===== src/rtl/snax_gemmx_ctrl_pkg.sv =====
// rtl/snax_gemmx_ctrl_pkg.sv - shared types and constants for the GEMMX launch controller
package snax_gemmx_ctrl_pkg;

  localparam int unsigned WordWidth = 32;

  localparam int unsigned IdxK        = 0;
  localparam int unsigned IdxN        = 1;
  localparam int unsigned IdxM        = 2;
  localparam int unsigned IdxSub      = 3;
  localparam int unsigned IdxSimd0    = 4;
  localparam int unsigned IdxSimd3    = 7;
  localparam int unsigned IdxBypass   = 8;
  localparam int unsigned IdxReserved = 9;

  typedef struct packed {
    logic [3:0][WordWidth-1:0] gemm;
    logic [3:0][WordWidth-1:0] simd;
    logic                      bypass;
    logic [WordWidth-1:0]      reserved;
  } job_t;

  typedef enum logic [1:0] {
    StIdle     = 2'd0,
    StIssue    = 2'd1,
    StWaitBusy = 2'd2,
    StRun      = 2'd3
  } state_e;

  // A job with any zero loop bound does no work and is retired without launching.
  function automatic logic has_zero_dim(input job_t job);
    return (job.gemm[IdxK] == '0) || (job.gemm[IdxN] == '0) || (job.gemm[IdxM] == '0);
  endfunction

endpackage


===== src/rtl/snax_gemmx_job_fifo.sv =====
// rtl/snax_gemmx_job_fifo.sv - synchronous FIFO holding complete job records
module snax_gemmx_job_fifo #(
  parameter int unsigned Depth = 2,
  parameter int unsigned Width = 8,
  localparam int unsigned CntW = $clog2(Depth + 1),
  localparam int unsigned PtrW = (Depth > 1) ? $clog2(Depth) : 1
) (
  input  logic             clk,
  input  logic             rst_n,
  input  logic             push,
  input  logic [Width-1:0] push_data,
  input  logic             pop,
  output logic [Width-1:0] pop_data,
  output logic [CntW-1:0]  count,
  output logic             full,
  output logic             empty
);

  logic [Width-1:0] mem [Depth];
  logic [PtrW-1:0]  wr_ptr;
  logic [PtrW-1:0]  rd_ptr;
  logic             do_push;
  logic             do_pop;

  // A full queue refuses a push even when the head leaves in the same cycle.
  assign do_push  = push && !full;
  assign do_pop   = pop && !empty;
  assign full     = (count == CntW'(Depth));
  assign empty    = (count == '0);
  assign pop_data = mem[rd_ptr];

  function automatic logic [PtrW-1:0] next_ptr(input logic [PtrW-1:0] ptr);
    return (ptr == PtrW'(Depth - 1)) ? '0 : ptr + PtrW'(1);
  endfunction

  always_ff @(posedge clk) begin
    if (do_push) begin
      mem[wr_ptr] <= push_data;
    end
  end

  always_ff @(posedge clk or negedge rst_n) begin
    if (!rst_n) begin
      wr_ptr <= '0;
      rd_ptr <= '0;
      count  <= '0;
    end else begin
      if (do_push) begin
        wr_ptr <= next_ptr(wr_ptr);
      end
      if (do_pop) begin
        rd_ptr <= next_ptr(rd_ptr);
      end
      case ({do_push, do_pop})
        2'b10:   count <= count + CntW'(1);
        2'b01:   count <= count - CntW'(1);
        default: count <= count;
      endcase
    end
  end

endmodule


===== src/rtl/snax_gemmx_launch_ctrl.sv =====
// rtl/snax_gemmx_launch_ctrl.sv - queues CSR job records and launches them on the GEMMX accelerator
module snax_gemmx_launch_ctrl
  import snax_gemmx_ctrl_pkg::*;
#(
  parameter int unsigned RegRWCount   = 10,
  parameter int unsigned RegDataWidth = 32,
  parameter int unsigned QueueDepth   = 2,
  localparam int unsigned PendW = $clog2(QueueDepth + 2),
  localparam int unsigned CntW  = $clog2(QueueDepth + 1)
) (
  input  logic                                   clk_i,
  input  logic                                   rst_ni,
  input  logic [RegRWCount-1:0][RegDataWidth-1:0] csr_reg_set_i,
  input  logic                                   csr_reg_set_valid_i,
  output logic                                   csr_reg_set_ready_o,
  output logic [3:0][RegDataWidth-1:0]           gemm_cfg_o,
  output logic                                   gemm_cfg_valid_o,
  input  logic                                   gemm_cfg_ready_i,
  output logic [3:0][RegDataWidth-1:0]           simd_cfg_o,
  output logic                                   simd_cfg_valid_o,
  input  logic                                   simd_cfg_ready_i,
  output logic                                   bypass_simd_o,
  input  logic                                   acc_busy_i,
  output logic [PendW-1:0]                       pending_jobs_o,
  output logic [31:0]                            done_count_o,
  output logic                                   ctrl_busy_o
);

  job_t            in_job;
  job_t            head;
  logic            fifo_pop;
  logic [CntW-1:0] fifo_count;
  logic            fifo_full;
  logic            fifo_empty;
  state_e          state;
  logic            unused_bits;

  always_comb begin
    in_job          = '0;
    in_job.gemm     = csr_reg_set_i[IdxSub:IdxK];
    in_job.simd     = csr_reg_set_i[IdxSimd3:IdxSimd0];
    in_job.bypass   = csr_reg_set_i[IdxBypass][0];
    in_job.reserved = csr_reg_set_i[IdxReserved];
  end

  // Only bit 0 of the bypass word and none of the reserved word affect behaviour.
  assign unused_bits = ^{csr_reg_set_i[IdxBypass][RegDataWidth-1:1], head.reserved};

  snax_gemmx_job_fifo #(
    .Depth (QueueDepth),
    .Width ($bits(job_t))
  ) u_job_fifo (
    .clk       (clk_i),
    .rst_n     (rst_ni),
    .push      (csr_reg_set_valid_i),
    .push_data (in_job),
    .pop       (fifo_pop),
    .pop_data  (head),
    .count     (fifo_count),
    .full      (fifo_full),
    .empty     (fifo_empty)
  );

  assign fifo_pop            = (state == StIdle) && !fifo_empty;
  assign csr_reg_set_ready_o = !fifo_full;
  assign pending_jobs_o      = PendW'(fifo_count) + PendW'(state != StIdle);
  assign ctrl_busy_o         = (state != StIdle) || !fifo_empty;

  always_ff @(posedge clk_i or negedge rst_ni) begin
    if (!rst_ni) begin
      state            <= StIdle;
      gemm_cfg_o       <= '0;
      simd_cfg_o       <= '0;
      bypass_simd_o    <= 1'b0;
      gemm_cfg_valid_o <= 1'b0;
      simd_cfg_valid_o <= 1'b0;
      done_count_o     <= '0;
    end else begin
      case (state)
        StIdle: begin
          if (!fifo_empty) begin
            gemm_cfg_o    <= head.gemm;
            simd_cfg_o    <= head.simd;
            bypass_simd_o <= head.bypass;
            if (has_zero_dim(head)) begin
              done_count_o <= done_count_o + 32'd1;
            end else begin
              state            <= StIssue;
              gemm_cfg_valid_o <= 1'b1;
              simd_cfg_valid_o <= !head.bypass;
            end
          end
        end
        StIssue: begin
          // Channels are independent; leave once neither has an outstanding config.
          if (gemm_cfg_ready_i) begin
            gemm_cfg_valid_o <= 1'b0;
          end
          if (simd_cfg_ready_i) begin
            simd_cfg_valid_o <= 1'b0;
          end
          if ((!gemm_cfg_valid_o || gemm_cfg_ready_i) &&
              (!simd_cfg_valid_o || simd_cfg_ready_i)) begin
            state <= StWaitBusy;
          end
        end
        StWaitBusy: begin
          if (acc_busy_i) begin
            state <= StRun;
          end
        end
        StRun: begin
          if (!acc_busy_i) begin
            done_count_o <= done_count_o + 32'd1;
            state        <= StIdle;
          end
        end
        default: state <= StIdle;
      endcase
    end
  end

endmodule


===== config.mk =====
export PLATFORM = ihp-sg13g2
export DESIGN_NAME = snax_gemmx_launch_ctrl
export DESIGN_NICKNAME = d
export VERILOG_FILES = /design/src/rtl/snax_gemmx_ctrl_pkg.sv /design/src/rtl/snax_gemmx_job_fifo.sv /design/src/rtl/snax_gemmx_launch_ctrl.sv
export SDC_FILE = /design/constraint.sdc
export NUM_CORES = 1
export LEC_CHECK = 0
export ABC_AREA = 0
export BUFFER_PORTS_ARGS = -buffer_cell sg13g2_buf_2
export CAP_MARGIN = 20
export CORE_AREA = 20 20 394 397
export CTS_CLUSTER_DIAMETER = 80
export CTS_CLUSTER_SIZE = 6
export DETAILED_ROUTE_END_ITERATION = 6
export DIE_AREA = 0 0 414 417
export PLACE_DENSITY = 0.7
export SYNTH_ARGS = -nofsm -noshare
export SYNTH_HDL_FRONTEND = slang
export SYNTH_SLANG_ARGS = --single-unit

===== constraint.sdc =====
create_clock -name clk_i -period 1.46 [get_ports clk_i]
set_input_delay 0.219 -clock clk_i [delete_from_list [all_inputs] [get_ports clk_i]]
set_output_delay 0.219 -clock clk_i [all_outputs]
set_load 0.05 [all_outputs]

==> metrics.md, run 1 <==
| Metric | Value |
|---|---|
| Largest cells by area after synthesis | `dfrbpq_1 (64%), mux2_1 (15%), o21ai_1 (4.2%)` |
| Parity-gate share of the synthesized area counting xor and xnor cells | `0.812%` |
| Number of buffers on the longest clock path | `4` |
| Crit-path max FO | `8` |
| Min-Delay Endpoint | `u_job_fifo.mem[0][55]$_DFFE_PP_` |
| Count of buffers inserted at the top-level ports | `557` |
| Worst hold start | `csr_reg_set_i[150]` |
| Post-route setup slack | `-0.0931 ns` |
| Post-detailed-placement half-perimeter wirelength | `110 mm` |
| Mean post-synth cell area | `22.4 µm²` |
| Kind of end point of the critical path | `flip-flop` |
| Clock transition at the registers of the reported paths | `0.02 ns` |
| Largest net degree at the start of global routing | `17` |
| Area leader, netlist | `dfrbpq_1` |
| Reg2reg setup slack | `-0.09 ns` |
| Shortest period the worst path allows | `1.55 ns` |
| Most frequent standard cell in the layout excluding fill and tap cells | `dfrbpq_1` |
| Post-synth design cell area | `62600 µm²` |
| Average wire per cell in the routed design | `31.1 µm` |
| Utilization after layout | `62.6%` |
| Dpl cell area | `74100 µm²` |
| Hold Crit Depth | `2` |
| Worst Skew | `0.0201 ns` |
| Seq/Total Area, Yosys | `63.5%` |
| Static Leakage | `4090 nW` |
| RSZ-0062 raised after global routing | `yes` |
| Data required time of the critical path | `1.74 ns` |
| Via-to-Cell Ratio | `5.55` |
| Launching element type of the critical path | `flip-flop` |
| Hold violation total from the final report | `0` |
| Post-route cell area | `87500 µm²` |
| Number of cell rows | `99` |
| Classification of the worst-slack hold path | `input port to flip-flop` |
| Routed length on Metal4 | `3.13 mm` |
| Routed wire length | `145 mm` |
| Leading cell types in the layout, fill and taps excluded | `dfrbpq_1 (807), buf_2 (631), mux2_1 (516)` |
| Clk sink count | `811` |
| Final Cycle Share | `106%` |
| Result of the run | `finished with violations` |
| Drc violations | `0` |
| Die height | `417 µm` |
| Latest clock arrival within the worst-skew pair | `0.41 ns` |
| Width of the chip | `414 µm` |
| Die area | `173000 µm²` |
| Number of buffers created by CTS | `186` |
| Placeable core area | `140000 µm²` |
| Pre-CTS worst setup slack | `-0.206 ns` |
| Proportion of netlist area held by the largest area contributor | `63.5%` |
| Final Max Slew Viols | `0` |
| Source of the worst register-to-register timing path | `u_job_fifo.mem[0][228]$_DFFE_PP_` |
| Simple-gate share of the synthesized area | `9.02%` |
| Number of DRC violations after detailed-routing iteration 0 | `1067` |
| Top Ports | `621` |
| Count of vias placed by the detailed router | `25.9k` |
| Number of diodes added for antenna fixing | `0` |
| Fraction of final layout cells sized beyond drive strength 1 | `20.0%` |
| Flops & latches, synth | `811` |
| Final global-route overflow total | `0` |
| Layout net count | `4970` |
| DRT antenna net count | `0` |
| Routed length on Metal3 | `64.1 mm` |
| Vias in the first global route | `27.4k` |
| Transition time at the pin with the least slew margin | `0.263 ns` |
| First-pass GRT wire length | `212 mm` |
| Setup-failing EPs final | `32` |
| Number of max-fanout violations in the final report | `1` |
| TritonCTS clock tree | `built` |
| Highest attainable clock frequency | `644 MHz` |
| Failing checks | `max-fanout violations, negative setup slack` |
| Clk Tree Root Cell | `buf_16` |
| Non-filler instance count after layout | `4657` |
| Fraction of the mapped netlist area in compound gates | `8.21%` |
| Number of cells traversed by the worst register-to-register path | `8` |
| Area added between synthesis and finish | `40.0%` |
| Tapcell count | `0` |
| Post-layout total power | `105 mW` |
| Wl on Metal2 | `77.7 mm` |
| Initial Utilization | `44.8%` |
| Yosys warning count | `1` |
| Headroom to the max-slew limit | `89.5%` |
| Peak VDD IR | `23.5 mV` |
| Routability congestion estimate from global placement | `0.595` |
| Pre-Repair DR Iteration Count | `6` |
| Share of synthesized area spent on multiplexers | `15.0%` |
| Number of H-tree branching levels | `5` |
| Crit Path Category | `flip-flop to flip-flop` |
| Arrival time worst endpoint | `1.83 ns` |
| Antenna violations before repair | `1` |
| Number of fill cells | `6399` |
| Combinational family with the most area after synthesis | `multiplexers` |
| Number of placed cells counting well taps | `4194` |
| Cell count after synthesis | `2789` |
| Overall fraction of global-route tracks in use | `10.6%` |
| Count of cell types in the netlist | `32` |
| Maximum Capacitance Violations | `0` |
| Total power density per cell area | `1200 nW/µm²` |
| End of the worst register-to-register path | `done_count_o[6]$_DFFE_PN0P_` |
[critical path, cell delays in order (launching register included)]
cell and delay, ns:
dfrbpq_1 0.18, nor4_2 0.17, and4_2 0.25, a22oi_1 0.15, a221oi_1 0.27, buf_8 0.16, buf_16 0.08, o21ai_1 0.07
xnor2_1 0.10
[cells by family (layout without fill, tap and decap cells)]
kind of cell | Yosys count | count (layout)
other | 1 | 514
muxes | 516 | 516
DFF | 811 | 811
and+or+nand+nor | 648 | 648
AOI/OAI and AO/OA | 563 | 563
buffers and inverters | 215 | 1570
xor gates and xnor gates | 35 | 35
[registers in the layout (all words and copies together) (netlist names)]
signal / count
u_job_fifo.mem: 514
gemm_cfg_o: 128
simd_cfg_o: 128
done_count_o: 32
state: 2
u_job_fifo.count: 2
bypass_simd_o: 1
gemm_cfg_valid_o: 1
simd_cfg_valid_o: 1
u_job_fifo.rd_ptr: 1
u_job_fifo.wr_ptr: 1
[through the flow]
stage          TNS, ns  hold WS, ns
2_1_floorplan        0        0.271
3_3_place_gp     -4.53        0.271
3_5_place_dp     -5.01        0.275
4_1_cts          -2.10     0.000611
5_1_grt          -4.54      0.00334
6_report         -1.46       0.0540
[power breakdown]
part / switching [mW] / internal, mW
clock: 7.95 / 19.4
sequential: 3.82 / 44.5
combinational: 16.5 / 12.7
total: 28.3 / 76.7
[Yosys cell counts, drive strengths merged]
master	n
mux2	516
a221oi	3
and4	16
or3	2
nor3	6
tiehi	1
or4	1
nor4	51
a21o	1
a21oi	263
a22oi	4
xnor2	35
or2	1
and2	269
inv	14
nand3	8
dfrbpq	811
nand2	265
nor2	12
nand2b	4
o21ai	292
and3	6
nor2b	3
nand4	4
buf	201
[timing repair]
| action | CTS | global route |
|---|---|---|
| gates cloned | 0 | 0 |
| gates resized for setup | 28 | 22 |
| hold endpoints to repair | 486 | 2 |
| setup buffers | 3 | 8 |
| endpoints found under the setup margin | 40 | 77 |
| pin swaps | 14 | 14 |
| hold buffers | 251 | 1 |
[final cells by class]
| class | instances | area (µm²) | share of cell area, % |
|---|---|---|---|
| flip-flops and latches | 811 | 39700 | 45.4 |
| multi-input cells | 1762 | 20900 | 23.8 |
| repair buffers | 1355 | 14200 | 16.3 |
| clock buffers | 196 | 8870 | 10.1 |
| tie cells | 514 | 3730 | 4.26 |
| inverters | 14 | 90.7 | 0.104 |
| clock inverters | 5 | 32.7 | 0.0373 |
[worst max-delay path by stage]
stage | start | endpoint | depth (start not counted)
finish | u_job_fifo.mem[0][228]$_DFFE_PP_ | done_count_o[6]$_DFFE_PN0P_ | 8
global route | u_job_fifo.mem[0][228]$_DFFE_PP_ | done_count_o[3]$_DFFE_PN0P_ | 8
CTS | u_job_fifo.mem[0][233]$_DFFE_PP_ | done_count_o[9]$_DFFE_PN0P_ | 8
detailed placement | u_job_fifo.mem[0][231]$_DFFE_PP_ | done_count_o[9]$_DFFE_PN0P_ | 8
global placement | u_job_fifo.mem[0][231]$_DFFE_PP_ | done_count_o[9]$_DFFE_PN0P_ | 8
floorplan | done_count_o[19]$_DFFE_PN0P_ | done_count_o[30]$_DFFE_PN0P_ | 8
[metal layers]
metal	vias up	global-route usage, %	part of all wire [%]
Metal2	11840	26.2	54
Metal4	2	0.103	2.2
Metal1	13559	-	-
Metal3	450	17.0	44
Metal5	-	0	0.014
No activity file was read; power rests on OpenSTA's default activity.
==> inputs of run 2 (changes only) <==
- SETUP_SLACK_MARGIN: not set -> 0.02
==> run 2 against run 1 <==
The flow still finishes with violations (max-fanout violations, negative setup slack). Global-route usage is 0.12 points higher. Total power is 0.21% lower. Largest cell class unchanged. Combinational power hardly changed.
==> metrics.md, run 2 (same netlist as run 1, synthesis figures left out) <==
| Metric | Value |
|---|---|
| Pre-Repair DR Iteration Count | `5` |
| Setup-failing EPs final | `29` |
| Result of the run | `finished with violations` |
| Number of cell rows | `99` |
| Number of DRC violations after detailed-routing iteration 0 | `1131` |
| Number of max-fanout violations in the final report | `1` |
| Shortest period the worst path allows | `1.52 ns` |
| End of the worst register-to-register path | `done_count_o[31]$_DFFE_PN0P_` |
| Latest clock arrival within the worst-skew pair | `0.41 ns` |
| Final Max Slew Viols | `0` |
| Area added between synthesis and finish | `40.3%` |
| Routed wire length | `146 mm` |
| Largest net degree at the start of global routing | `17` |
| Transition time at the pin with the least slew margin | `0.270 ns` |
| Flip-flop count of the largest register after layout | `514` |
| Clk sink count | `811` |
| Die area | `173000 µm²` |
| RSZ-0062 raised after global routing | `yes` |
| Routability congestion estimate from global placement | `0.596` |
| Utilization after layout | `62.8%` |
| First-pass GRT wire length | `214 mm` |
| Largest registers ranked by flip-flop count | `u_job_fifo.mem x514, gemm_cfg_o x128, simd_cfg_o x128` |
| Post-detailed-placement half-perimeter wirelength | `110 mm` |
| Tapcell count | `0` |
| Number of logic stages on the critical path including buffering | `9` |
| Register ranked first by flip-flop count | `u_job_fifo.mem` |
| Worst Skew | `0.0233 ns` |
| Most frequent standard cell in the layout excluding fill and tap cells | `dfrbpq_1` |
| Count of buffers inserted at the top-level ports | `557` |
| Peak VDD IR | `34.7 mV` |
| Cells along the critical path | `nor4_2 -> buf_2 -> and4_1 -> a21oi_2 -> a221oi_1 -> buf_4 -> buf_8 -> o21ai_1 -> xnor2_1` |
| Routing usage on Metal2 | `26.9%` |
| Reg2reg setup slack | `-0.06 ns` |
| Data required time of the critical path | `1.74 ns` |
| Post-route setup slack | `-0.0605 ns` |
| Final Cycle Share | `104%` |
| Fraction of final layout cells sized beyond drive strength 1 | `20.5%` |
| DRT antenna net count | `0` |
| GR Metal3 Demand/Resource | `16.8%` |
| Number of buffers created by CTS | `185` |
| Number of H-tree branching levels | `5` |
| Overall fraction of global-route tracks in use | `10.7%` |
| Via-to-Cell Ratio | `5.57` |
| Post-route cell area | `87800 µm²` |
| Failing checks | `max-fanout violations, negative setup slack` |
| Maximum Capacitance Violations | `0` |
| Worst path slowest cell | `nor4_2` |
| Static Leakage | `4080 nW` |
| Buffers & Inverters on Critical Path | `3` |
| Width of the chip | `414 µm` |
| Placeable core area | `140000 µm²` |
| Total power density per cell area | `1190 nW/µm²` |
| Arrival time worst endpoint | `1.80 ns` |
| Average wire per cell in the routed design | `31.1 µm` |
| Fraction of Metal4 tracks used by global routing | `0.139%` |
| Dpl cell area | `74100 µm²` |
| Crit-path max FO | `5` |
| Clock transition at the registers of the reported paths | `0.02 ns` |
| Highest attainable clock frequency | `658 MHz` |
| Top Ports | `621` |
| Headroom to the max-slew limit | `89.2%` |
| TritonCTS clock tree | `built` |
| Worst setup path startpoint | `u_job_fifo.mem[1][245]$_DFFE_PP_` |
| Setup crit end | `done_count_o[31]$_DFFE_PN0P_` |
| Launching element type of the critical path | `flip-flop` |
| Pre-CTS worst setup slack | `-0.225 ns` |
| Final global-route overflow total | `0` |
| Number of buffers on the longest clock path | `4` |
| Post-layout total power | `105 mW` |
| Leading cell types in the layout, fill and taps excluded | `dfrbpq_1 (804), buf_2 (661), mux2_1 (516)` |
| Max stage delay on crit path | `0.19 ns` |
| Worst hold start | `csr_reg_set_i[30]` |
| Crit Path Category | `flip-flop to flip-flop` |
| Hold violation total from the final report | `0` |
| Number of diodes added for antenna fixing | `0` |
| Number of cells traversed by the worst register-to-register path | `9` |
| Clk Tree Root Cell | `buf_16` |
| Drc violations | `0` |
| Layout net count | `5007` |
| Most congested layer reported by global routing | `Metal2` |
| Initial Utilization | `44.8%` |
| Classification of the worst-slack hold path | `input port to flip-flop` |
| Die height | `417 µm` |
| Count of vias placed by the detailed router | `26.1k` |
| Source of the worst register-to-register timing path | `u_job_fifo.mem[1][245]$_DFFE_PP_` |
| Vias in the first global route | `27.7k` |
| Antenna violations before repair | `1` |
| Cell class contributing the biggest share of worst-path delay | `buffers and inverters` |
| Kind of end point of the critical path | `flip-flop` |
==> run 2: changes by cell type in the layout (fill, tap and decap cells not counted), moves of 3 or more <==
cell           before  now
dlygate4sd3_1     252  258
buf_1             403  416
dfrbpq_1          807  804
nor4_2             20   27
buf_2             631  661
buf_8              49   37
dfrbpq_2            4    7
nor4_1             31   24
==> run 2: layout make-up <==
class	count	area, µm²
fill	6324	52000
multi-input combinational	1762	21000
inverter	14	88.9
tie	514	3730
sequential	811	39700
clock buffer	195	8770
clock inverter	2	16.3
timing repair buffer	1393	14500
==> run 2: how the worst min path moves through the flow <==
stage / end / slack (ns) / cells after the start
after floorplan: u_job_fifo.wr_ptr$_DFFE_PN0P_ / 0.27 / 1
after global placement: gemm_cfg_o[39]$_DFFE_PN0P_ / 0.27 / 2
after detailed placement: gemm_cfg_o[40]$_DFFE_PN0P_ / 0.27 / 2
after CTS: u_job_fifo.mem[0][191]$_DFFE_PP_ / 0.001 / 2
after global routing: gemm_cfg_valid_o$_DFFE_PN0P_ / 0.02 / 4
final: u_job_fifo.mem[0][191]$_DFFE_PP_ / 0.08 / 2
==> run 2: power breakdown <==
group          internal (mW)  switching [mW]  total (mW)
Combinational           12.7            16.5        29.3
Sequential              44.5            3.84        48.4
Clock                   19.2            7.89        27.1
Total                   76.5            28.2         105
==> run 2: repair_timing <==
action,in CTS,in global routing
setup buffers,20,9
pin swaps,24,26
setup endpoints to repair,92,309
gates cloned,0,0
endpoints found under the hold margin,512,1
gates resized for setup,47,34
hold buffers,257,1
==> run 2: stage by stage <==
step | instances | hold slack [ns] | setup TNS [ns]
finish | 4691 | 0.0803 | -1.05
global route | 4691 | 0.0186 | -2.20
CTS | 4687 | 0.00123 | -1.50
detailed placement | 4214 | 0.275 | -10.78
global placement | 4205 | 0.271 | -6.19
floorplan | 3302 | 0.271 | 0
==> run 2: layer usage <==
metal	routed length (µm)	vias up
Metal4	3430	7
Metal5	77	-
Metal1	-	13645
Metal2	79600	12047
Metal3	63000	429
==> inputs of run 3 (changes only) <==
==> constraint.sdc (replaced) <==
create_clock -name clk_i -period 1.46 [get_ports clk_i]
set_input_delay 0 -clock clk_i [delete_from_list [all_inputs] [get_ports clk_i]]
set_output_delay 0 -clock clk_i [all_outputs]
set_load 0.05 [all_outputs]
==> run 3 against run 2 <==
The flow still finishes with violations (max-fanout violations, negative setup slack). Clock-buffer cell count up 1. Wire length shrank 0.64%. Worst hold slack better by 0.082 ns. Total power hardly changed. Combinational power is essentially flat. First-iteration DRC count grew 12%. Non-clock buffer count shrank 18. Critical endpoint is now done_count_o[30]$_DFFE_PN0P_. Flip-flop and latch count unchanged. Highest routed layer unchanged. Critical path type unchanged. Die area stayed put. Critical path depth shrank 1.
==> metrics.md, run 3 (same netlist as run 1, synthesis figures left out) <==
| Metric | Value |
|---|---|
| Result of the run | `finished with violations` |
| Failing checks | `max-fanout violations, negative setup slack` |
| Clock transition at the registers of the reported paths | `0.02 ns` |
| Min-Delay Endpoint | `u_job_fifo.mem[0][125]$_DFFE_PP_` |
| Vias in the first global route | `27.6k` |
| Number of DRC violations after detailed-routing iteration 0 | `1267` |
| Width of the chip | `414 µm` |
| Wl on Metal2 | `78.8 mm` |
| Die height | `417 µm` |
| End of the worst register-to-register path | `done_count_o[30]$_DFFE_PN0P_` |
| Transition time at the pin with the least slew margin | `0.256 ns` |
| Drc violations | `0` |
| Count of buffers inserted at the top-level ports | `557` |
| Kind of end point of the critical path | `flip-flop` |
| Routed length on Metal3 | `62.7 mm` |
| Maximum Capacitance Violations | `0` |
| Routed length on Metal4 | `3.68 mm` |
| Tapcell count | `0` |
| Number of cells traversed by the worst register-to-register path | `8` |
| DRT antenna net count | `0` |
| Highest attainable clock frequency | `629 MHz` |
| Final Max Slew Viols | `0` |
| Fraction of final layout cells sized beyond drive strength 1 | `20.8%` |
| Number of buffers on the longest clock path | `4` |
| Most frequent standard cell in the layout excluding fill and tap cells | `dfrbpq_1` |
| Number of buffers created by CTS | `185` |
| Headroom to the max-slew limit | `89.8%` |
| Total Negative Setup Slacks | `-2.90 ns` |
| Worst path slowest cell | `and4_1` |
| Flip-flop count of the largest register after layout | `514` |
| Worst hold start | `csr_reg_set_i[220]` |
| Classification of the worst-slack hold path | `input port to flip-flop` |
| Largest registers ranked by flip-flop count | `u_job_fifo.mem x514, gemm_cfg_o x128, simd_cfg_o x128` |
| Placeable core area | `140000 µm²` |
| Number of diodes added for antenna fixing | `0` |
| Routed wire length | `145 mm` |
| Number of max-fanout violations in the final report | `1` |
| Die area | `173000 µm²` |
| Clk sink count | `811` |
| Arrival time worst endpoint | `1.86 ns` |
| Launching element type of the critical path | `flip-flop` |
| TritonCTS clock tree | `built` |
| Post-detailed-placement half-perimeter wirelength | `109 mm` |
| Antenna violations before repair | `1` |
| Latest clock arrival within the worst-skew pair | `0.41 ns` |
| Via-to-Cell Ratio | `5.57` |
| Largest net degree at the start of global routing | `17` |
| Layout net count | `4989` |
| Overall fraction of global-route tracks in use | `10.6%` |
| Post-route setup slack | `-0.130 ns` |
| Pre-Repair DR Iteration Count | `5` |
| Static Leakage | `4070 nW` |
| First-pass GRT wire length | `212 mm` |
| Max stage delay on crit path | `0.26 ns` |
| Source of the worst register-to-register timing path | `u_job_fifo.mem[1][174]$_DFFE_PP_` |
| Final global-route overflow total | `0` |
| Total power density per cell area | `1190 nW/µm²` |
| Clk Tree Root Cell | `buf_16` |
| Pre-CTS worst setup slack | `-0.186 ns` |
| DR top layer | `Metal5` |
| Count of vias placed by the detailed router | `26.0k` |
| RSZ-0062 raised after global routing | `yes` |
| Crit Path Category | `flip-flop to flip-flop` |
| Final Cycle Share | `109%` |
| Number of fill cells | `6370` |
| Leading cell types in the layout, fill and taps excluded | `dfrbpq_1 (800), buf_2 (650), mux2_1 (516)` |
| Worst Skew | `0.0137 ns` |
| Number of H-tree branching levels | `5` |
| Data required time of the critical path | `1.72 ns` |
| Cells along the critical path | `nor4_1 -> and4_1 -> a22oi_1 -> a221oi_1 -> buf_8 -> buf_16 -> o21ai_1 -> xnor2_1` |
| Crit-path max FO | `5` |
| Number of cell rows | `99` |
| Utilization after layout | `62.9%` |
| Hold Crit Depth | `3` |
| Area added between synthesis and finish | `40.6%` |
| Initial Utilization | `44.8%` |
| Shortest period the worst path allows | `1.59 ns` |
| Reg2reg setup slack | `-0.13 ns` |
| Routability congestion estimate from global placement | `0.596` |
| Register ranked first by flip-flop count | `u_job_fifo.mem` |
| Setup-failing EPs final | `32` |
| Hold violation total from the final report | `0` |
| Top Ports | `621` |
| Average wire per cell in the routed design | `31.0 µm` |
| Peak VDD IR | `21.8 mV` |
run 3: cell types whose count changed in the layout (fill, tap and decap cells not counted), moves of 2 or more:
cell           delta
dfrbpq_2          +4
buf_8            +14
dlygate4sd3_1     +4
nor4_2            -5
buf_4             +7
nand2_1           +2
inv_2             +3
buf_1            -32
nor4_1            +5
buf_2            -11
dfrbpq_1          -4
nand2_2           -2
run 3: layout make-up:
type / instances / area, µm² / area share, %
flip-flops and latches: 811 / 39700 / 45.2
inverters: 14 / 78.0 / 0.0887
tie cells: 514 / 3730 / 4.24
repair buffers: 1375 / 14700 / 16.7
clock buffers: 196 / 8780 / 9.98
clock inverters: 3 / 20.0 / 0.0227
multi-input cells: 1762 / 20900 / 23.8
run 3: worst max-delay path by stage:
| stage | from | endpoint | slack [ns] | cells past startpoint |
|---|---|---|---|---|
| after floorplan | done_count_o[21]$_DFFE_PN0P_ | done_count_o[30]$_DFFE_PN0P_ | 0.03 | 8 |
| after global placement | u_job_fifo.mem[1][240]$_DFFE_PP_ | done_count_o[9]$_DFFE_PN0P_ | -0.23 | 9 |
| after detailed placement | u_job_fifo.mem[1][240]$_DFFE_PP_ | done_count_o[30]$_DFFE_PN0P_ | -0.19 | 9 |
| after CTS | u_job_fifo.mem[1][192]$_DFFE_PP_ | done_count_o[30]$_DFFE_PN0P_ | -0.10 | 9 |
| after global routing | u_job_fifo.mem[1][192]$_DFFE_PP_ | done_count_o[30]$_DFFE_PN0P_ | -0.20 | 9 |
| final | u_job_fifo.mem[1][174]$_DFFE_PP_ | done_count_o[30]$_DFFE_PN0P_ | -0.13 | 8 |
run 3: power breakdown:
| group | switching, mW | internal, mW |
|---|---|---|
| clock | 7.90 | 19.2 |
| sequential | 3.80 | 44.5 |
| combinational | 16.4 | 12.9 |
run 3: what timing repair did:
action | in CTS | in global routing
endpoints found under the hold margin | 528 | 0
hold buffers | 262 | 0
gates resized for setup | 38 | 39
endpoints found under the setup margin | 65 | 179
setup buffers | 8 | 10
pin swaps | 24 | 22
run 3: worst max-delay path: cells and delay by family, from the launching register on:
family	cells	cell delay, ns
buffers and inverters	2	0.23
XOR/XNOR	1	0.13
AO/OA/AOI/OAI	3	0.45
flip-flops	1	0.18
AND/OR/NAND/NOR	2	0.47
run 3: metrics by stage:
step / power (mW) / cells / instance area [µm²] / hold WS, ns
2_1_floorplan: 66.3 / 3302 / 66300 / 0.0970
3_5_place_dp: 76.6 / 4201 / 74300 / 0.197
5_1_grt: 109 / 4675 / 87900 / 0.0907
3_3_place_gp: 76.0 / 4199 / 74200 / 0.197
6_report: 105 / 4675 / 87900 / 0.162
4_1_cts: 105 / 4668 / 87700 / 0.0670
run 3: layer usage:
metal / up-vias / GRT usage [%]
Metal1: 13625 / -
Metal2: 11917 / 26.4
Metal3: 487 / 16.7
Metal4: 4 / 0.256
Metal5: - / 0
